**config.mk**
```make
export PLATFORM = asap7
export DESIGN_NAME = shared_op_pipe_node
export DESIGN_NICKNAME = d
export VERILOG_FILES = /design/src/rtl/shared_op_pipe_node.sv
export SDC_FILE = /design/constraint.sdc
export NUM_CORES = 1
export LEC_CHECK = 0
export ABC_AREA = 1
export BUFFER_PORTS_ARGS = -buffer_cell BUFx2_ASAP7_75t_R
export CAP_MARGIN = 20
export CORE_ASPECT_RATIO = 1.75
export CORE_MARGIN = 1
export CORE_UTILIZATION = 63
export CORNER = TC
export DETAILED_ROUTE_END_ITERATION = 8
export PLACE_DENSITY = 0.95
export SETUP_SLACK_MARGIN = 10.0
export SYNTH_ARGS = -nofsm -noshare
export SYNTH_HDL_FRONTEND = slang
export SYNTH_SLANG_ARGS = --single-unit
```
**constraint.sdc**
```tcl
# times in ps, capacitances in fF
create_clock -name clk -period 1080 [get_ports clk]
set_input_delay 54 -clock clk [delete_from_list [all_inputs] [get_ports clk]]
set_output_delay 54 -clock clk [all_outputs]
set_load 2 [all_outputs]
```
**src/rtl/shared_op_pipe_node.sv**
```systemverilog
// Shared arithmetic unit: joins {left, right, condition}, computes OP through a
// fixed-latency stallable pipeline and emits {condition, result} channel pairs.
module shared_op_pipe_node #(
  parameter int INPUTS        = 3,
  parameter int OUTPUTS       = 2,
  parameter int DATA_IN_SIZE  = 32,
  parameter int DATA_OUT_SIZE = 32,
  parameter int COND_SIZE     = 3,
  parameter int LATENCY       = 4,
  parameter int OP            = 2
) (
  input  logic                               clk,
  input  logic                               rst,
  input  logic [INPUTS*DATA_IN_SIZE-1:0]     data_in_bus,
  input  logic [INPUTS-1:0]                  valid_in_bus,
  output logic [INPUTS-1:0]                  ready_in_bus,
  output logic [OUTPUTS*DATA_OUT_SIZE-1:0]   data_out_bus,
  output logic [OUTPUTS-1:0]                 valid_out_bus,
  input  logic [OUTPUTS-1:0]                 ready_out_bus
);

  logic [DATA_OUT_SIZE-1:0] lhs, rhs, result_d, cond_ext;
  logic [COND_SIZE-1:0]     cond_d;
  logic [LATENCY-1:0]       v_q, v_d;
  logic [COND_SIZE-1:0]     cond_q [LATENCY];
  logic [DATA_OUT_SIZE-1:0] data_q [LATENCY];
  logic                     all_valid, pop, en, fire;
  logic                     unused_cond_bits;

  assign lhs    = data_in_bus[0*DATA_IN_SIZE +: DATA_OUT_SIZE];
  assign rhs    = data_in_bus[1*DATA_IN_SIZE +: DATA_OUT_SIZE];
  assign cond_d = data_in_bus[2*DATA_IN_SIZE +: COND_SIZE];
  assign unused_cond_bits = ^data_in_bus[2*DATA_IN_SIZE+COND_SIZE +: DATA_IN_SIZE-COND_SIZE];

  // A token leaves only when both output channels accept in the same cycle.
  assign all_valid = &valid_in_bus;
  assign pop       = v_q[LATENCY-1] & ready_out_bus[0] & ready_out_bus[1];
  assign en        = ~v_q[LATENCY-1] | pop;
  assign fire      = all_valid & en;

  always_comb begin
    ready_in_bus = '0;
    for (int i = 0; i < INPUTS; i++) begin
      ready_in_bus[i] = en;
      for (int j = 0; j < INPUTS; j++) begin
        if (j != i) ready_in_bus[i] = ready_in_bus[i] & valid_in_bus[j];
      end
    end
  end

  always_comb begin
    result_d = '0;
    case (OP)
      0:       result_d = lhs + rhs;
      1:       result_d = lhs - rhs;
      default: result_d = lhs * rhs;
    endcase
  end

  always_comb begin
    v_d = v_q;
    if (en) begin
      v_d[0] = fire;
      for (int s = 1; s < LATENCY; s++) v_d[s] = v_q[s-1];
    end
  end

  always_ff @(posedge clk) begin
    if (rst) v_q <= '0;
    else     v_q <= v_d;
  end

  // Payload needs no reset; only the valid bits define what is in flight.
  always_ff @(posedge clk) begin
    if (en) begin
      cond_q[0] <= cond_d;
      data_q[0] <= result_d;
      for (int s = 1; s < LATENCY; s++) begin
        cond_q[s] <= cond_q[s-1];
        data_q[s] <= data_q[s-1];
      end
    end
  end

  always_comb begin
    cond_ext = '0;
    cond_ext[COND_SIZE-1:0] = cond_q[LATENCY-1];
  end

  assign valid_out_bus = {OUTPUTS{v_q[LATENCY-1]}};
  assign data_out_bus  = {cond_ext, data_q[LATENCY-1]};

endmodule

```
==> key figures, run 1 <==
Outcome
  – Status: completed

Clock tree
  – H-tree Lvls: 4
  – Post-CTS setup buffer count: 0
  – CTS max path bufs: 3
  – CTS tree: built
  – Clk slew on worst S/H paths: 13 ps
  – CTS buffer count: 25
  – Clk Latency, worst-skew pair: 83 ps
  – Clock sink count: 144
  – Clock root buffer: BUFx8

Die
  – Die footprint: 578.5 um^2
  – Starting Density: 63.55%
  – Core Region: 478.9 um^2
  – Die height: 31.08 um
  – Cell row count: 107
  – IO Pins: 172
  – Die X: 18.62 um

Routing
  – DR WL M3: 3.566 mm
  – Routed vias/inst: 6.696
  – DRC errors left: 0
  – WL final: 6.169 mm
  – WL M2: 1.336 mm
  – Total vias in the final route: 20140
  – M4 Wirelength: 747 um
  – Drt wl/cell: 2.052 um
  – ANT nets after route: 0
  – Initial DRC count: 613
  – Drt first pass iters: 6

Final layout
  – Most frequent cells in the layout: INVx1 (735), AND2x2 (535), FAx1 (399)
  – Ant diodes: 0
  – Commonest non-fill, non-tap cell in the layout: INVx1
  – Final Util: 65.81%
  – Ratio of cells with drive above 1 in the final layout: 32.58%
  – Layout Nets: 3291
  – Syn-to-layout area delta: 3.550%

Logic synthesis
  – YS warnings: 1
  – Yosys reg bits: 144
  – Yosys cell types: 34
  – Mapped Area: 304.4 um^2
  – Mean Syn Cell Area: 0.1098 um^2
  – Synthesized instance count: 2773
  – Synth Flop Type: DFFHQNx1
  – Ys async rst share: 0%
  – Register area share after synthesis: 13.80%

Timing
  – Final Cycle Share: 84.69%
  – Post-route minimum period: 914.6 ps
  – Max-slew violations: 0
  – Relative slew slack: 32.83%
  – Worst setup margin: 165.4 ps
  – RSZ-0062 raised after global routing: false
  – Worst Tran Pin Value: 214.9 ps
  – Total Negative Setup Slacks: 0 ps
  – Final Hold Viols: 0
  – Finish-stage setup viols: 0
  – Fmax: 1093 MHz
  – Clk_skew: 5.517 ps

Placement
  – DP HPWL: 5.010 mm
  – Place WS: 96.12 ps
  – Gpl congestion: 0.6228
  – Port-buffer cells: 113

Global route
  – Pin count of the biggest net entering global routing: 157
  – Total gr overflow: 0
  – Total Routing Usage GR: 13.42%
  – First-pass GRT wire length: 10.06 mm
  – Vias in the first global route: 21820

Worst setup path
  – CP max-delay cell: FAx1
  – Crit path max fanout: 32
  – Setup CP Type: primary input to flip-flop
  – Worst path required time: 1138 ps
  – Crit-path most repeated cell: FAx1
  – Crit path DAT: 973 ps
  – Worst Setup Start Kind: primary input
  – Setup crit end kind: flip-flop
  – Slowest stage delay, CP: 83 ps

Min path
  – HP Class: primary input to flip-flop

Run
  – Max cap viols: 0
==> flip-flops by register name (all words and copies together), names as in the netlist <==
name    flops
data_q    128
v_q         4
cond_q     12
==> worst paths after layout <==
kind	slack, ps	to	depth (start not counted)	startpoint
min	4	v_q[3]	3	rst
max	165	data_q[0][28]	25	data_in_bus[34]
max reg2reg	696	data_q[1][25]	6	v_q[3]
min reg2reg	47	data_q[1][9]	1	data_q[0][9]
==> critical path, delay by kind of cell <==
family                     cells  cell delay (ps)
and+or+nand+nor                6              180
AOI/OAI and AO/OA              1               12
adders and majority gates      8              414
buffers and inverters          8              205
xor gates and xnor gates       2               92
==> layout make-up <==
cell class / count / area [um^2]
Multi-Input combinational cell: 1725 / 217.7
Inverter: 737 / 32.28
Clock buffer: 31 / 6.197
Tap cell: 214 / 6.240
Fill cell: 1868 / 163.8
Sequential cell: 144 / 41.99
Timing Repair Buffer: 127 / 9.506
Tie cell: 29 / 1.268
==> cells in the mapped netlist, types with 2 or more instances <==
cell	instances	share of area, %
INVx1	736	11
OAI21x1	77	3.0
OR3x1	51	1.5
AND3x1	17	0.49
XNOR2x1	3	0.17
NAND2x1	103	3.0
FAx1	399	27
AO32x1	8	0.31
XOR2x2	169	8.9
AO221x1	5	0.24
XNOR2x2	33	1.7
NOR3x1	2	0.11
MAJx2	3	0.13
XOR2x1	4	0.23
OR2x2	2	0.057
AOI22x1	3	0.14
BUFx6f	4	0.19
BUFx2	162	3.9
NAND2x2	4	0.19
OA21x2	2	0.067
DFFHQNx1	144	14
AO21x1	115	3.3
AOI21x1	35	1.3
NOR2x1	148	4.3
AND2x2	535	15
==> per-layer routing <==
| layer | vias to the layer above | GRT usage, % | share of wire [%] |
|---|---|---|---|
| M6 | 2 | 0 | 0.049 |
| M4 | 426 | 2.586 | 12 |
| M3 | 1646 | 32.31 | 58 |
| M2 | 11070 | 22.71 | 22 |
| M5 | 8 | 6.969 | 8.3 |
| M7 | - | 0.02873 | 0.016 |
| M1 | 6980 | - | - |
==> repair_timing <==
action / in CTS / in global routing
gates resized for setup: 0 / 0
hold buffers: 5 / 0
hold endpoints to repair: 5 / 0
endpoints found under the setup margin: 0 / 0
==> metrics by stage <==
step | area, um^2 | instances | hold slack, ps
after global routing | 315.2 | 3007 | 2.880
after detailed placement | 308.6 | 2971 | 51.06
after CTS | 315.2 | 3007 | 1.551
after global placement | 308.6 | 2971 | 50.56
final | 315.2 | 3007 | 4.079
after floorplan | 305.6 | 2801 | 48.71
==> cell families after synthesis <==
family	Yosys count	share of synthesized area, %
other cells	1	0.01437
compound gates	247	8.469
simple gates	867	25.12
flops	144	13.80
xor+xnor	209	11.05
fa+ha+maj	402	26.89
buf+inv	903	14.67
Power of run 1 is not shown: default switching activity piles up to over one toggle a cycle in this logic, so the estimate is an artifact.
==> run 2: changes to the inputs <==
- CORE_UTILIZATION: 63 -> 57
- PLACE_DENSITY: 0.95 -> 0.92
- clock period: 1080 -> 736 ps (I/O delays scaled with it)
==> key figures, run 2 (synthesis gave the netlist of run 1 again) <==
Outcome
  – Status: complete, but fails checks
  – Failing checks: negative setup slack

Final layout
  – Final Util: 69.61% (+3.8 points)
  – Top reg by flops: data_q
  – Area occupied by multi-input gates: 222.5 um^2 (+2.2%)
  – Fill cells: 1787 (-4.3%)
  – Most frequent cells in the layout: INVx1 (731), AND2x2 (465), FAx1 (399)
  – Layout Nets: 3718 (+13%)
  – Commonest non-fill, non-tap cell in the layout: INVx1
  – Reg area: 41.99 um^2 (unchanged)
  – Top flop regs: data_q x128, cond_q x12, v_q x4
  – Syn-to-layout area delta: 20.63%
  – Ant diodes: 0 (unchanged)
  – Max reg flops: 128 (unchanged)
  – Ratio of cells with drive above 1 in the final layout: 42.11% (+9.5 points)
  – Finished Layout Cells: 3451 (+15%)

Worst setup path
  – Worst Reg-to-Reg Cells: 6 (unchanged)
  – Worst path required time: 798 ps (-340 ps)
  – Setup crit end kind: flip-flop
  – Worst Setup Start Kind: primary input
  – Crit path DAT: 986 ps (+13 ps)
  – RR Endpoint: data_q[1][17]
  – RR Startpoint: v_q[3]
  – Flop-to-flop setup slack: 346 ps (-350 ps)
  – Crit path max fanout: 9 (-72%)
  – Setup CP Type: primary input to flip-flop

Min path
  – Hold Startpoint: rst
  – Worst Hold Depth: 4 (+1)
  – Hold EP: v_q[2]
  – HP Class: primary input to flip-flop

Clock tree
  – CTS tree: built
  – Clk slew on worst S/H paths: 12 ps (about the same)
  – CTS max path bufs: 2 (-1)
  – Clk Latency, worst-skew pair: 77 ps (-6 ps)
  – CTS buffer count: 17 (-32%)
  – Clock sink count: 144 (unchanged)
  – Clock root buffer: BUFx8
  – H-tree Lvls: 4 (unchanged)

Timing
  – Relative slew slack: 38.82% (+6.0 points)
  – Final Hold Viols: 0 (unchanged)
  – Worst Tran Pin Value: 195.8 ps (-19.15 ps)
  – Finish-stage setup viols: 20 (+20)
  – Post-route minimum period: 923.6 ps
  – Clk_skew: 6.504 ps (+0.9874 ps)
  – Max-slew violations: 0 (unchanged)
  – Final Cycle Share: 125.5%
  – Fmax: 1083 MHz
  – Worst setup margin: -187.6 ps (-353.0 ps)
  – RSZ-0062 raised after global routing: true

Routing
  – DRC errors left: 0 (unchanged)
  – Routed vias/inst: 6.955 (+3.9%)
  – Initial DRC count: 610 (-0.49%)
  – Drt first pass iters: 4 (-2)
  – Total vias in the final route: 24000 (+19%)
  – Drt wl/cell: 2.503 um (+22%)
  – WL final: 8.638 mm (+40%)
  – ANT nets after route: 0 (unchanged)

Global route
  – First-pass GRT wire length: 12.13 mm (+21%)
  – Vias in the first global route: 24080 (+10%)
  – Total gr overflow: 0 (unchanged)
  – Total Routing Usage GR: 15.08% (+1.7 points)
  – Pin count of the biggest net entering global routing: 157 (unchanged)

Placement
  – Place WS: -211.8 ps (-307.9 ps)
  – Port-buffer cells: 113 (unchanged)
  – Placed Cells: 3330 (+12%)
  – Gpl congestion: 0.6144 (-1.3%)
  – DP HPWL: 5.956 mm (+19%)

Die
  – Starting Density: 57.71% (-5.8 points)
  – IO Pins: 172 (unchanged)
  – Core Region: 527.4 um^2 (+10%)
  – Die footprint: 634.1 um^2 (+9.6%)
  – Die height: 32.57 um (+4.8%)
  – Die X: 19.47 um (+4.6%)
  – Cell row count: 112 (+4.7%)

Run
  – Max cap viols: 0 (unchanged)
-- run 2: cell count changes in the layout (fill, tap and decap cells not counted), moves of 16 or more --
cell,previous run,this run
BUFx12f,0,16
BUFx6f,0,75
AND2x4,1,71
BUFx3,8,376
BUFx8,17,1
AND2x2,535,465
BUFx2,121,84
-- run 2: per-layer routing --
layer / wire length [um] / track usage [%] / vias to the layer above / part of all wire (%)
M3: 4888 / 36.15 / 2384 / 57
M1: - / - / 7847 / -
M6: 6 / 0.02940 / 16 / 0.069
M4: 936 / 2.742 / 640 / 11
M2: 1811 / 23.80 / 13090 / 21
M5: 954 / 9.643 / 23 / 11
M7: 41 / 0.7666 / - / 0.47
-- run 2: layout make-up --
| cell class | instances | share of cell area (%) |
|---|---|---|
| Clock inverter | 3 | 0.05957 |
| Timing Repair Buffer | 562 | 15.16 |
| Inverter | 737 | 8.812 |
| Tap cell | 224 | 1.779 |
| Sequential cell | 144 | 11.44 |
| Clock buffer | 27 | 1.799 |
| Tie cell | 29 | 0.3455 |
| Multi-Input combinational cell | 1725 | 60.61 |
-- run 2: per-stage QoR --
stage | cell area (um^2) | setup TNS (ps) | hold slack, ps
floorplan | 311.5 | -1069 | 31.51
global placement | 343.1 | -2396 | 50.44
detailed placement | 343.1 | -2857 | 51.06
CTS | 361.4 | -937.9 | 2.437
global route | 367.2 | -2328 | 1.908
finish | 367.2 | -2126 | 3.589
-- run 2: worst max-delay path, stage by stage --
cell and delay [ps]:
BUFx3 23, NAND2x1 18, FAx1 71, INVx1 27, FAx1 50, INVx1 30, FAx1 55, BUFx3 30
FAx1 58, INVx1 26, FAx1 78, FAx1 66, INVx1 24, FAx1 60, INVx1 27, FAx1 64
INVx1 32, OR2x2 32, AND3x1 32, AND3x1 30, AO221x1 29, AO21x1 19, XNOR2x2 35, AO21x1 23
-- run 2: how the worst max path moves through the flow --
| stage | startpoint | endpoint | slack, ps | cells past startpoint |
|---|---|---|---|---|
| finish | data_in_bus[11] | data_q[0][31] | -188 | 24 |
| global placement | data_in_bus[43] | data_q[0][31] | -182 | 22 |
| CTS | data_in_bus[15] | data_q[0][31] | -97 | 26 |
| global route | data_in_bus[11] | data_q[0][31] | -183 | 24 |
| floorplan | data_in_bus[19] | data_q[0][31] | -94 | 24 |
| detailed placement | data_in_bus[7] | data_q[0][31] | -212 | 23 |
-- run 2: repair_timing --
| item | 4_1_cts | 5_1_grt |
|---|---|---|
| gates resized for setup | 146 | 65 |
| hold endpoints to repair | 7 | 0 |
| endpoints found under the setup margin | 19 | 20 |
| pin swaps | 156 | 151 |
| setup buffers | 58 | 26 |
| hold buffers | 9 | 0 |
| cloned | 0 | 0 |
Power of run 2 is left out for the same reason.
